[src/rtl/instruction_sequencer.sv]
// Fetch/decode/execute controller for the 4-bit CPU: sequences ROM fetches, drives the
// PC controls, and owns the accumulator, its flags and the ready/valid output port.
module instruction_sequencer #(
  parameter int ACC_W = 4
) (
  input  logic             clk,
  input  logic             reset_n,
  input  logic             run,
  input  logic [7:0]       pc,
  output logic [7:0]       rom_addr,
  input  logic [7:0]       rom_data,
  output logic             halt,
  output logic             jump_enable,
  output logic [7:0]       jump_addr,
  output logic             pc_inc_2,
  output logic [ACC_W-1:0] out_data,
  output logic             out_valid,
  input  logic             out_ready,
  output logic [ACC_W-1:0] acc,
  output logic             zero_flag,
  output logic             carry_flag,
  output logic             halted,
  output logic             illegal_op
);

  localparam logic [3:0] OP_NOP  = 4'h0;
  localparam logic [3:0] OP_LDI  = 4'h1;
  localparam logic [3:0] OP_ADDI = 4'h2;
  localparam logic [3:0] OP_SUBI = 4'h3;
  localparam logic [3:0] OP_JMP  = 4'h4;
  localparam logic [3:0] OP_JZ   = 4'h5;
  localparam logic [3:0] OP_JC   = 4'h6;
  localparam logic [3:0] OP_OUT  = 4'h7;
  localparam logic [3:0] OP_HLT  = 4'hF;

  typedef enum logic [2:0] {
    S_FETCH,
    S_DECODE,
    S_OPERAND,
    S_OUT_WAIT,
    S_HALTED
  } state_t;

  state_t           r_state, w_next;
  logic [3:0]       r_ir, w_ir_nxt;
  logic [ACC_W-1:0] r_acc, w_acc_nxt;
  logic             r_zero, w_zero_nxt;
  logic             r_carry, w_carry_nxt;
  logic             r_halted, w_halted_nxt;
  logic             r_illegal, w_illegal_nxt;

  logic [3:0]       w_op;
  logic [ACC_W-1:0] w_imm;
  logic [ACC_W:0]   w_sum;
  logic [ACC_W-1:0] w_diff;
  logic             w_taken;

  assign w_op   = rom_data[7:4];
  assign w_imm  = rom_data[ACC_W-1:0];
  assign w_sum  = {1'b0, r_acc} + {1'b0, w_imm};
  assign w_diff = r_acc - w_imm;
  // Branch condition uses the flags as they stand when the operand byte arrives.
  assign w_taken = (r_ir == OP_JMP) || ((r_ir == OP_JZ) && r_zero) ||
                   ((r_ir == OP_JC) && r_carry);

  always_comb begin
    w_next        = r_state;
    w_ir_nxt      = r_ir;
    w_acc_nxt     = r_acc;
    w_zero_nxt    = r_zero;
    w_carry_nxt   = r_carry;
    w_halted_nxt  = r_halted;
    w_illegal_nxt = 1'b0;
    rom_addr      = pc;
    halt          = 1'b1;
    jump_enable   = 1'b0;
    jump_addr     = 8'h00;
    pc_inc_2      = 1'b0;
    out_valid     = 1'b0;
    case (r_state)
      S_FETCH: begin
        if (run) w_next = S_DECODE;
      end
      S_DECODE: begin
        case (w_op)
          OP_NOP: begin
            halt   = 1'b0;
            w_next = S_FETCH;
          end
          OP_LDI: begin
            halt       = 1'b0;
            w_next     = S_FETCH;
            w_acc_nxt  = w_imm;
            w_zero_nxt = (w_imm == '0);
          end
          OP_ADDI: begin
            halt                     = 1'b0;
            w_next                   = S_FETCH;
            {w_carry_nxt, w_acc_nxt} = w_sum;
            w_zero_nxt               = (w_sum[ACC_W-1:0] == '0);
          end
          OP_SUBI: begin
            halt        = 1'b0;
            w_next      = S_FETCH;
            w_acc_nxt   = w_diff;
            w_carry_nxt = (r_acc < w_imm);
            w_zero_nxt  = (w_diff == '0);
          end
          OP_JMP, OP_JZ, OP_JC: begin
            // Prefetch the target byte while the PC is still frozen on the opcode.
            w_ir_nxt = w_op;
            rom_addr = pc + 8'd1;
            w_next   = S_OPERAND;
          end
          OP_OUT: w_next = S_OUT_WAIT;
          OP_HLT: begin
            w_next       = S_HALTED;
            w_halted_nxt = 1'b1;
          end
          default: begin
            halt          = 1'b0;
            w_illegal_nxt = 1'b1;
            w_next        = S_FETCH;
          end
        endcase
      end
      S_OPERAND: begin
        halt   = 1'b0;
        w_next = S_FETCH;
        if (w_taken) begin
          jump_enable = 1'b1;
          jump_addr   = rom_data;
        end else begin
          pc_inc_2 = 1'b1;
        end
      end
      S_OUT_WAIT: begin
        out_valid = 1'b1;
        if (out_ready) begin
          halt   = 1'b0;
          w_next = S_FETCH;
        end
      end
      S_HALTED: ;
      default: w_next = S_FETCH;
    endcase
  end

  always_ff @(posedge clk or negedge reset_n) begin
    if (!reset_n) begin
      r_state   <= S_FETCH;
      r_ir      <= 4'h0;
      r_acc     <= '0;
      r_zero    <= 1'b1;
      r_carry   <= 1'b0;
      r_halted  <= 1'b0;
      r_illegal <= 1'b0;
    end else begin
      r_state   <= w_next;
      r_ir      <= w_ir_nxt;
      r_acc     <= w_acc_nxt;
      r_zero    <= w_zero_nxt;
      r_carry   <= w_carry_nxt;
      r_halted  <= w_halted_nxt;
      r_illegal <= w_illegal_nxt;
    end
  end

  assign acc        = r_acc;
  assign out_data   = r_acc;
  assign zero_flag  = r_zero;
  assign carry_flag = r_carry;
  assign halted     = r_halted;
  assign illegal_op = r_illegal;

endmodule

[config.mk]
export PLATFORM = ihp-sg13g2
export DESIGN_NAME = instruction_sequencer
export DESIGN_NICKNAME = d
export VERILOG_FILES = /design/src/rtl/instruction_sequencer.sv
export SDC_FILE = /design/constraint.sdc
export NUM_CORES = 1
export LEC_CHECK = 0
export BUFFER_PORTS_ARGS = -buffer_cell sg13g2_buf_2
export CORE_ASPECT_RATIO = 1.4
export CORE_MARGIN = 20
export CORE_UTILIZATION = 30
export CTS_CLUSTER_SIZE = 8
export DETAILED_ROUTE_END_ITERATION = 16
export GPL_TIMING_DRIVEN = 0
export PLACE_DENSITY = 0.55
export SYNTH_ARGS = -nofsm -noshare
export SYNTH_HDL_FRONTEND = slang
export SYNTH_SLANG_ARGS = --single-unit
[constraint.sdc]
create_clock -name clk -period 1.7 [get_ports clk]
set_clock_uncertainty 0.1 [all_clocks]
set_input_delay 0.085 -clock clk [delete_from_list [all_inputs] [get_ports clk]]
set_output_delay 0.085 -clock clk [all_outputs]
set_load 0.02 [all_outputs]
==> results of run 1 <==
==> where the power goes <==
part | total [mW] | internal, mW | switching [mW]
Combinational | 0.0988 | 0.0428 | 0.0560
Clock | 0.197 | 0.109 | 0.0869
Sequential | 0.468 | 0.468 | 0.000244
Total | 0.763 | 0.620 | 0.143
==> critical path: stages <==
cell and delay, ns:
sg13g2_dlygate4sd3_1 0.36, sg13g2_buf_2 0.10, sg13g2_nand2b_1 0.10, sg13g2_nor4_2 0.15, sg13g2_and4_2 0.25, sg13g2_nand4_1 0.14, sg13g2_xnor2_1 0.11, sg13g2_buf_2 0.10
==> synth_stat cells, drive strengths merged <==
master | number | share of area
and2 | 16 | 0.060
inv | 8 | 0.018
and4 | 1 | 0.0067
nor3 | 6 | 0.022
a21oi | 11 | 0.041
xnor2 | 12 | 0.072
dfrbpq | 15 | 0.30
mux2 | 3 | 0.022
a22oi | 4 | 0.018
o21ai | 11 | 0.041
nor4 | 7 | 0.036
or2 | 1 | 0.0037
nand3b | 2 | 0.010
buf | 10 | 0.040
nand4 | 1 | 0.0045
nand2b | 9 | 0.034
nand3 | 9 | 0.034
nor2b | 10 | 0.037
xor2 | 4 | 0.024
nand2 | 19 | 0.057
nor2 | 28 | 0.084
a221oi | 4 | 0.024
or3 | 1 | 0.0052
==> stage by stage <==
stage | cells | utilization | cell area (um^2) | total power, mW | setup slack [ns]
after floorplan | 192 | - | 2420 | 0.526 | 0.342
after global placement | 240 | 0.371 | 2860 | 0.565 | 0.147
after detailed placement | 250 | 0.381 | 2930 | 0.570 | 0.106
after CTS | 258 | 0.394 | 3030 | 0.770 | 0.0941
after global routing | 259 | 0.395 | 3040 | 0.795 | 0.00728
final | 259 | 0.395 | 3040 | 0.763 | 0.113
==> final cells by class <==
type	instances	share of cell area
Timing Repair Buffer	61	0.178
Buffer	10	0.0322
Sequential cell	15	0.242
Clock inverter	1	0.00179
Clock buffer	5	0.0239
Multi-Input combinational cell	159	0.508
Inverter	8	0.0143
==> routing by layer <==
layer	share of wire	wire length, um	GRT usage
Metal2	0.55	3420	0.128
Metal3	0.44	2710	0.0792
Metal5	0	0	0
Metal4	0.012	73	0
==> flip-flops by register name, summed over array words and instances (netlist names) <==
| signal | cells |
|---|---|
| zero_flag | 1 |
| r_ir | 4 |
| acc | 4 |
| halted | 1 |
| illegal_op | 1 |
| carry_flag | 1 |
| r_state | 3 |
==> worst max-delay path by stage <==
| stage | start | to | slack, ns | cells past startpoint |
|---|---|---|---|---|
| finish | rom_data[7] | rom_addr[7] | 0.11 | 8 |
| global route | r_state[2]$_DFFE_PN0P_ | acc[2]$_DFFE_PN0P_ | 0.007 | 6 |
| CTS | rom_data[7] | rom_addr[7] | 0.09 | 8 |
| detailed placement | rom_data[5] | rom_addr[7] | 0.11 | 9 |
| global placement | r_state[2]$_DFFE_PN0P_ | rom_addr[7] | 0.15 | 6 |
| floorplan | acc[0]$_DFFE_PN0P_ | acc[3]$_DFFE_PN0P_ | 0.34 | 6 |
==> cells by family (layout without fill, tap and decap cells) <==
kind of cell / count (synthesis) / count (layout)
buffers and inverters: 18 / 85
and+or+nand+nor: 110 / 110
muxes: 3 / 3
xor gates and xnor gates: 16 / 16
AOI/OAI and AO/OA: 30 / 30
DFF: 15 / 15
==> repair_timing <==
| item | 4_1_cts | 5_1_grt |
|---|---|---|
| hold buffers | 1 | 0 |
| setup buffers | 1 | 1 |
| endpoints found under the setup margin | 2 | 1 |
| pin swaps | 1 | 1 |
| hold endpoints to repair | 1 | 0 |
==> summary by stage, run 1 <==
Clock network
The number of H-tree levels is 2. The maximum buffer depth of the clock tree is 2. The tree is rooted in a sg13g2_buf_4. The clock tree from TritonCTS is done. Clock latency on the worst-skew pair, taken at its later pin, is 0.18 ns. The clock drives 15 sinks. The register clock-pin slew on the reported worst setup and hold paths is 0.04 ns. Once the clock tree was built, the resizer swapped 0 gates to a different size. In this run, CTS created clock tree buffers numbering 5.

Hold path
The worst hold path passes through 3 cells. The worst hold path startpoint is run. In this run the worst hold path is classified as input port to register. The worst hold path terminates at r_state[0]$_DFFE_PN0P_.

Power
For this design the static power due to leakage is 295 nW. The power density over cell area is 251 nW/um^2. The maximum ir drop on the vdd rail is 2930 uV.

Timing
The final number of hold-violating endpoints came to 0. Setup repair after global routing left no endpoint under its margin. Of the available clock period, the critical path in the final layout requires 0.934.

The minimum hold slack is 0.0163 ns. The actual transition at the worst max-transition pin is 0.291 ns. The aggregate negative setup slack is 0 ns. The fmax is 0.630 GHz.

The post-route minimum period is 1.59 ns. Measured against its own limit, the worst slew margin works out to 0.884. The number of max-fanout violations in the final report is 0. The total of endpoints with negative setup slack in the final report is 0. The max-slew violation total from the final report is 0.

Cells and area
Leaving out fill and tap cells, the most frequent cell in the layout is sg13g2_buf_2. The net count of the finished layout is 280. Of the cells placed in the final design, the portion with a size suffix greater than 1 is 0.228. In the layout the commonest cells are 50 x sg13g2_buf_2, 28 x sg13g2_nor2_1, 19 x sg13g2_nand2_1, 18 x sg13g2_buf_1, 16 x sg13g2_and2_1. Summing all flip-flop and latch instances after layout gives 735 um^2. The footprint of the multi-input gates is 1540 um^2. Compared with the post-synthesis result, the final layout area differs by 25.6%.

The fill cell instance count of the final layout is 542. 0 antenna diodes ended up in the layout.

Yosys
The synthesized cell area is 2420 um^2. Of the total synthesized cell area, the portion taken by AND, OR, NAND and NOR gates is 0.395. The number of instances in the synthesized netlist is 192.

Dividing the synthesized area by the synthesized cell count gives 12.6 um^2. The number of nets handed over by synthesis was 212. The number of warnings issued by yosys is 1. The xor/xnor share of the synthesized area is 0.0960.

The fraction of the yosys area taken by sequential cells is 0.304. The dominant combinational cell family by area after synthesis is simple AND/OR/NAND/NOR gates. The fraction of the mapped netlist area in compound gates is 0.124. The count of cell types in the netlist is 27. In this run, synthesis produced a sequential element count of 15. After synthesis, the share of cell area in mux cells is 0.0225.

Place
The count of buffers from port buffering is 48. The weighted congestion at the end of routability-driven global placement is 0.549. The wire-length estimate of the detail-placed layout is 5.16 mm.

Routing
Wires add up to 6.21 mm. The detail-routed net length per standard cell is 24.0 um. After detailed routing, the number of remaining DRC violations is 0. The first TritonRoute pass finished after 4 iterations. The mean number of vias per cell is 5.68. The number of nets with antenna violations after detailed routing is 0.

Detailed routing inserted a total of 1472 vias. For this block, the initial DRC count from the detailed router was 80.

Run
The count of maximum capacitance violations is 0.

GRT
The number of global-route vias before repair is 1474. The overall fraction of global-route tracks in use is 0.0502. The wire length of the first global-routing pass is 9.41 mm. The number of antenna violations at the first check in global routing is 0.

The pin count of the biggest net entering global routing is 9. The total global routing overflow is 0.

Critical path
The worst register-to-register path has a setup slack of 0.16 ns. STA puts the critical path data required time at 1.51 ns. Data arrives at the worst endpoint at 1.40 ns. In this run the worst path has a maximum fanout of 6.

The logic depth of the worst register-to-register path is 6. The endpoint class of the critical path is an output pin. The worst setup path is launched from an input port. The worst reg2reg path startpoint is r_state[0]$_DFFE_PN0P_. By startpoint and endpoint, the worst setup path is classified as input port to output pin.

In this run the critical register-to-register path is captured at acc[2]$_DFFE_PN0P_.

Floorplan
The initial utilization of the core area, before any placement, comes to 0.315. The number of well-tap cells placed is 0. The floorplan has 27 rows.

The width of the die is 116 um. For this design the top-level I/O count stands at 52. The area inside the core boundary is 7690 um^2. The full die area is 17000 um^2.

From bottom edge to top edge, the die measures 146 um.

Outcome
The run finished with clean final reports.
(Power assumes the default switching activity.)
==> inputs of run 2 (changes only) <==
==> constraint.sdc (replaced) <==
create_clock -name clk -period 1.7 [get_ports clk]
set_clock_uncertainty 0.1 [all_clocks]
set_input_delay 0.51 -clock clk [delete_from_list [all_inputs] [get_ports clk]]
set_output_delay 0.51 -clock clk [all_outputs]
set_load 0.02 [all_outputs]
==> summary by stage, run 2 (same netlist as run 1, synthesis figures left out) <==
Clock network
The register clock-pin slew on the reported worst setup and hold paths came to 0.03 ns (about the same). CTS placed an instance of sg13g2_buf_4 at the clock tree root. The total clock buffers created by CTS is 5 (unchanged). The cts-stage hold buffer count came to 0 (-1). The number of H-tree levels came to 2 (unchanged).

The insertion delay to the later sink of the worst-skew pair was 0.19 ns (about the same). TritonCTS built the clock tree. The clock sink count is 15 (unchanged). The maximum buffer depth of the clock tree is 2 (unchanged).

Routing
The number of nets with antenna violations after detailed routing is 0 (unchanged). The mean number of vias per cell is 5.76 (+1.3%). The iteration-0 DRC count of the detailed router is 74 (-7.5%). The detailed-route wire length is 6.26 mm (+0.87%). The DRC violation count after routing is 0 (unchanged). The total number of vias is 1531 (+4.0%). The detail-routed net length per standard cell is 23.5 um (-1.8%). The number of detailed-route iterations in the first pass is 4 (unchanged).

GRT
The wire length of the first global-routing pass is 9.42 mm (about the same). The number of antenna violations at the first check in global routing is 0 (unchanged). The overall fraction of global-route tracks in use came to 0.0508 (+0.000541).

The number of global-route vias before repair was 1459 (-1.0%). The pin count of the biggest net entering global routing is 9 (unchanged). The total global routing overflow came to 0 (unchanged).

Cells and area
Leaving out fill and tap cells, the most frequent cells in the layout are 48 x sg13g2_buf_2, 27 x sg13g2_nor2_1, 23 x sg13g2_buf_1, 15 x sg13g2_and2_1, 15 x sg13g2_dfrbpq_1. Leaving out fill and tap cells, the most frequent cell in the layout is sg13g2_buf_2. The share of cells above drive strength 1 is 0.259 (+0.0316). The fill cell instance count of the final layout is 512 (-5.5%).

The number of diodes is 0 (unchanged). The post-layout net count is 287 (+2.5%). Compared with the post-synthesis result, the final layout area differs by 32.4%. The area taken by flip-flops and latches is 735 um^2 (unchanged).

The final standard cell area without fillers is 3200 um^2 (+5.4%). The footprint of the multi-input gates was 1570 um^2 (+1.5%).

Critical path
The worst setup path endpoint is rom_addr[5]. In this run the critical register-to-register path is launched from r_state[0]$_DFFE_PN0P_. The logic depth of the worst register-to-register path is 8 (+2). The required time of the critical path was 1.09 ns (-0.42 ns). The destination of the worst register-to-register timing path is acc[2]$_DFFE_PN0P_. In this run the worst setup path begins at rom_data[5]. The worst setup path is launched from an input port.

The data arrival time at the worst-slack endpoint came to 1.36 ns (-0.04 ns). The setup slack on the worst flop-to-flop path is 0.17 ns (about the same). The critical path is of the input port to output pin type. The largest fanout of any net on the critical path is 3 (-3). The worst setup path is captured at an output pin.

Floorplan
The width of the die is 116 um (unchanged). The area inside the core boundary is 7690 um^2 (unchanged). The full die area is 17000 um^2 (unchanged).

The number of rows created at floorplan was 27 (unchanged). The initial cell density of the core is 0.315 (unchanged). The number of well-tap cells placed is 0 (unchanged). The count of boundary I/O pins is 52 (unchanged). The height of the chip is 146 um (unchanged).

Timing
The worst-case headroom to the max-slew limit was 0.900 (+0.0156). The post-route fraction of the period consumed by the critical path is 1.16 (+0.225). Setup repair after global routing could not meet its margin everywhere.

The number of max-fanout violations in the final report was 0 (unchanged). The max-slew violation total from the final report is 0 (unchanged). The total of endpoints with negative setup slack in the final report is 17 (+17). The final number of hold-violating endpoints is 0 (unchanged). The actual transition at the worst max-transition pin came to 0.252 ns (-0.0392 ns).

The least setup slack across all paths after layout came to -0.271 ns (-0.383 ns). The fmax is 0.507 GHz (-19%). The post-route minimum period is 1.97 ns (+0.383 ns).

Power
The leakage power came to 294 nW (-0.37%). The power density over cell area is 240 nW/um^2 (-4.4%). The maximum ir drop on the vdd rail is 1580 uV (-46%).

Run
The count of maximum capacitance violations is 0 (unchanged).

Outcome
The final reports fail on negative setup slack. The flow ran to the end, but the final reports show violations.

Hold path
The tightest min-delay check is of the register to register type.

Place
The post-detailed-placement half-perimeter wirelength was 5.07 mm (-1.6%). The count of buffers from port buffering came to 48 (unchanged). The pre-CTS worst setup slack came to -0.588 ns (-0.694 ns). The cell area after placement is 2930 um^2 (unchanged).

The weighted congestion at the end of routability-driven global placement came to 0.560 (+2.0%).
## run 2: power by group
group	internal (mW)	switching, mW
sequential	0.468	0.000349
combinational	0.0494	0.0562
clock	0.109	0.0863
## run 2: worst min-delay path by stage
stage                                    from                   to  slack (ns)  cells past startpoint
after floorplan           r_ir[3]$_DFFE_PN0P_  r_ir[3]$_DFFE_PN0P_        0.16                      1
after global placement    r_ir[3]$_DFFE_PN0P_  r_ir[3]$_DFFE_PN0P_        0.17                      1
after detailed placement  r_ir[3]$_DFFE_PN0P_  r_ir[3]$_DFFE_PN0P_        0.17                      1
after CTS                 r_ir[3]$_DFFE_PN0P_  r_ir[3]$_DFFE_PN0P_        0.18                      1
after global routing      r_ir[3]$_DFFE_PN0P_  r_ir[3]$_DFFE_PN0P_        0.19                      1
final                     r_ir[3]$_DFFE_PN0P_  r_ir[3]$_DFFE_PN0P_        0.17                      1
## run 2: timing repair
action	4_1_cts	5_1_grt
gates cloned	0	0
setup buffers	7	6
resized for setup	13	5
setup endpoints to repair	17	20
pin swaps	8	4
## run 2: critical path, cell delays in order
cell	delay [ns]
sg13g2_buf_16	0.06
sg13g2_and2_2	0.09
sg13g2_nor4_2	0.15
sg13g2_and4_2	0.21
sg13g2_buf_2	0.10
sg13g2_nand2_2	0.06
sg13g2_xnor2_1	0.09
sg13g2_buf_2	0.10
## run 2: layout make-up
type,count,share of cell area
timing repair buffer,69,0.211
clock inverter,1,0.00170
clock buffer,5,0.0227
buffer,9,0.0328
inverter,8,0.0136
sequential,15,0.229
multi-input combinational,159,0.489
## run 2: layer usage
layer	wire [um]	track usage
Metal2	3310	0.133
Metal3	2730	0.0776
Metal4	225	0
Metal5	0	0
## run 2: stage by stage
step / setup TNS [ns] / total power, mW / hold WS (ns) / std cells / utilization
final: -2.75 / 0.769 / 0.175 / 266 / 0.417
after global placement: -3.42 / 0.565 / 0.167 / 240 / 0.371
after floorplan: -1.81 / 0.525 / 0.157 / 192 / -
after CTS: -2.96 / 0.775 / 0.179 / 261 / 0.408
after global routing: -4.34 / 0.797 / 0.192 / 266 / 0.417
after detailed placement: -3.41 / 0.569 / 0.169 / 250 / 0.381
==> inputs of run 3 (changes only) <==
--- a/config.mk
+++ b/config.mk
@@ -6,6 +6,7 @@
 export NUM_CORES = 1
 export LEC_CHECK = 0
 export BUFFER_PORTS_ARGS = -buffer_cell sg13g2_buf_2
+export CAP_MARGIN = 10
 export CORE_ASPECT_RATIO = 1.4
 export CORE_MARGIN = 20
 export CORE_UTILIZATION = 30
==> constraint.sdc (replaced) <==
create_clock -name clk -period 1.7 [get_ports clk]
set_clock_uncertainty 0.1 [all_clocks]
set_input_delay 0.17 -clock clk [delete_from_list [all_inputs] [get_ports clk]]
set_output_delay 0.17 -clock clk [all_outputs]
set_load 0.02 [all_outputs]
==> summary by stage, run 3 (same netlist as run 1, synthesis figures left out) <==
Outcome
The run finished with clean final reports.

Timing
The actual transition at the worst max-transition pin is 0.290 ns (+0.0379 ns). The fmax is 0.627 GHz (+24%). The minimum hold slack is 0.0817 ns (-0.0930 ns).

The max-slew violation total from the final report is 0 (unchanged). The post-route minimum period is 1.60 ns (-0.375 ns). The number of max-fanout violations in the final report was 0 (unchanged). Setup repair after global routing left no endpoint under its margin.

The total of endpoints with negative setup slack in the final report was 0 (-17). The final number of hold-violating endpoints is 0 (unchanged). The worst-case headroom to the max-slew limit is 0.884 (-0.0151).

The post-route fraction of the period consumed by the critical path is 0.938 (-0.221).

Floorplan
The area inside the core boundary is 7690 um^2 (unchanged). The number of well-tap cells placed is 0 (unchanged). The full die area came to 17000 um^2 (unchanged). The number of rows created at floorplan is 27 (unchanged).

The initial cell density of the core came to 0.315 (unchanged). The width of the die is 116 um (unchanged). The count of boundary I/O pins is 52 (unchanged). The height of the chip is 146 um (unchanged).

Critical path
The largest fanout of any net on the critical path is 8 (+5). The data arrival time at the worst-slack endpoint was 1.33 ns (-0.03 ns). The worst register-to-register path begins at r_state[0]$_DFFE_PN0P_. The peak per-stage delay on the critical path is 0.25 ns (+0.04 ns). The endpoint class of the critical path is an output pin. The slowest stage cell on the critical path is sg13g2_and4_2. The required time of the critical path is 1.43 ns (+0.34 ns). The signal on the critical path passes through buf_8 -> buf_1 -> and2_1 -> buf_4 -> nor4_2 -> and4_2 -> nand4_1 -> xnor2_1 -> buf_2.

The launch point of the worst path is rom_data[5]. The critical path is of the input port to output pin type. The logic depth of the worst register-to-register path came to 6 (-2). The startpoint kind of the worst setup timing path is an input port.

Cells and area
The number of standard cells in the final layout excluding fillers is 258 (-3.0%). In the layout the commonest cells are 50 x sg13g2_buf_2, 28 x sg13g2_nor2_1, 19 x sg13g2_nand2_1, 18 x sg13g2_buf_1, 16 x sg13g2_and2_1. The number of diodes is 0 (unchanged). The area growth from synthesis to final layout is 24.9%. The share of cells above drive strength 1 was 0.229 (-0.0307).

The leading cell type in the layout, fill and taps excluded is sg13g2_buf_2. The post-layout net count is 279 (-2.8%).

Routing
The iteration-0 DRC count of the detailed router is 96 (+30%). The number of detailed-route iterations in the first pass is 4 (unchanged). The mean number of vias per cell came to 5.66 (-1.6%). The detailed-route wire length is 6.19 mm (-1.2%). The total number of vias was 1461 (-4.6%). The number of nets with antenna violations after detailed routing was 0 (unchanged). The detail-routed net length per standard cell was 24.0 um (+1.9%). The DRC violation count after routing is 0 (unchanged).

Place
The count of buffers from port buffering is 48 (unchanged). The post-detailed-placement half-perimeter wirelength is 5.16 mm (+1.6%). The number of placed cells counting well taps is 250 (unchanged).

The weighted congestion at the end of routability-driven global placement is 0.549 (-2.0%).

GRT
The number of global-route vias before repair is 1469 (+0.69%). The number of antenna violations at the first check in global routing is 0 (unchanged). The wire length of the first global-routing pass is 9.41 mm (about the same).

The pin count of the biggest net entering global routing was 9 (unchanged). The total global routing overflow is 0 (unchanged). The overall fraction of global-route tracks in use came to 0.0502 (-0.000541).

Clock network
The total clock buffers created by CTS is 5 (unchanged). The cell at the root of the clock tree is sg13g2_buf_4. The number of gates resized after cts is 0 (-13). The clock sink count is 15 (unchanged). The register clock-pin slew on the reported worst setup and hold paths is 0.04 ns (about the same).

The maximum buffer depth of the clock tree is 2 (unchanged). The insertion delay to the later sink of the worst-skew pair was 0.18 ns (about the same). The number of H-tree levels is 2 (unchanged). The clock tree from TritonCTS is done.

Power
The maximum ir drop on the vdd rail is 2930 uV (+85%). The leakage power is 295 nW (+0.50%). The power density over cell area was 252 nW/um^2 (+4.9%).

Hold path
The instance count along the most critical hold path came to 3 (+2). The worst hold path startpoint is rom_data[7]. The worst min-delay path category is input port to register.

Run
The count of maximum capacitance violations was 0 (unchanged).
## run 3: cell types whose count changed in the layout (fill, tap and decap cells not counted)
cell            previous run  this run
sg13g2_nor2_2              1         0
sg13g2_buf_16              1         0
sg13g2_and2_2              1         0
sg13g2_nand2_2             5         0
sg13g2_buf_8               5         1
sg13g2_buf_1              23        18
sg13g2_buf_2              48        50
sg13g2_nor2_1             27        28
sg13g2_and2_1             15        16
sg13g2_nand2_1            14        19
## run 3: critical path: cells and delay by family
| kind | cells | cell delay [ns] |
|---|---|---|
| buf+inv | 4 | 0.38 |
| simple gates | 4 | 0.66 |
| xor+xnor | 1 | 0.11 |
## run 3: power by group
group          internal [mW]  switching, mW
Sequential             0.468       0.000244
Clock                  0.109         0.0869
Combinational         0.0416         0.0556
## run 3: path summary, 6_finish.rpt
kind                                     endpoint  slack [ns]
min in group asynchronous     r_ir[1]$_DFFE_PN0P_        0.28
max in group asynchronous  r_state[1]$_DFFE_PN0P_        1.11
setup reg to reg               acc[2]$_DFFE_PN0P_        0.17
hold reg to reg               r_ir[3]$_DFFE_PN0P_        0.18
setup / recovery                      rom_addr[7]        0.10
hold / removal               illegal_op$_DFF_PN0_        0.08
## run 3: cell type report
cell class,count,area (um^2)
fillers,543,4670
multi-input cells,159,1540
flip-flops and latches,15,735
repair buffers,60,524
plain buffers,10,98.0
clock buffers,5,72.6
inverters,8,43.5
clock inverters,1,5.44
## run 3: what timing repair did
| item | in CTS | in global routing |
|---|---|---|
| setup buffers | 1 | 1 |
| setup endpoints to repair | 4 | 1 |
| pin swaps | 1 | 1 |
| hold buffers | 0 | 0 |
## run 3: routing by layer
metal | up-vias | wire [um] | global-route usage
Metal5 | - | 0 | 0
Metal4 | 0 | 65 | 0
Metal3 | 14 | 2700 | 0.0790
Metal2 | 655 | 3420 | 0.128
Metal1 | 792 | - | -
## run 3: stage by stage
step / worst slack [ns] / total power [mW] / setup TNS [ns] / area (um^2) / util
floorplan: 0.270 / 0.526 / 0 / 2420 / -
global placement: 0.0621 / 0.565 / 0 / 2860 / 0.371
detailed placement: -0.0635 / 0.570 / -0.0802 / 2930 / 0.381
CTS: 0.0799 / 0.769 / 0 / 3010 / 0.392
global route: 0.00728 / 0.793 / 0 / 3020 / 0.393
finish: 0.105 / 0.762 / 0 / 3020 / 0.393
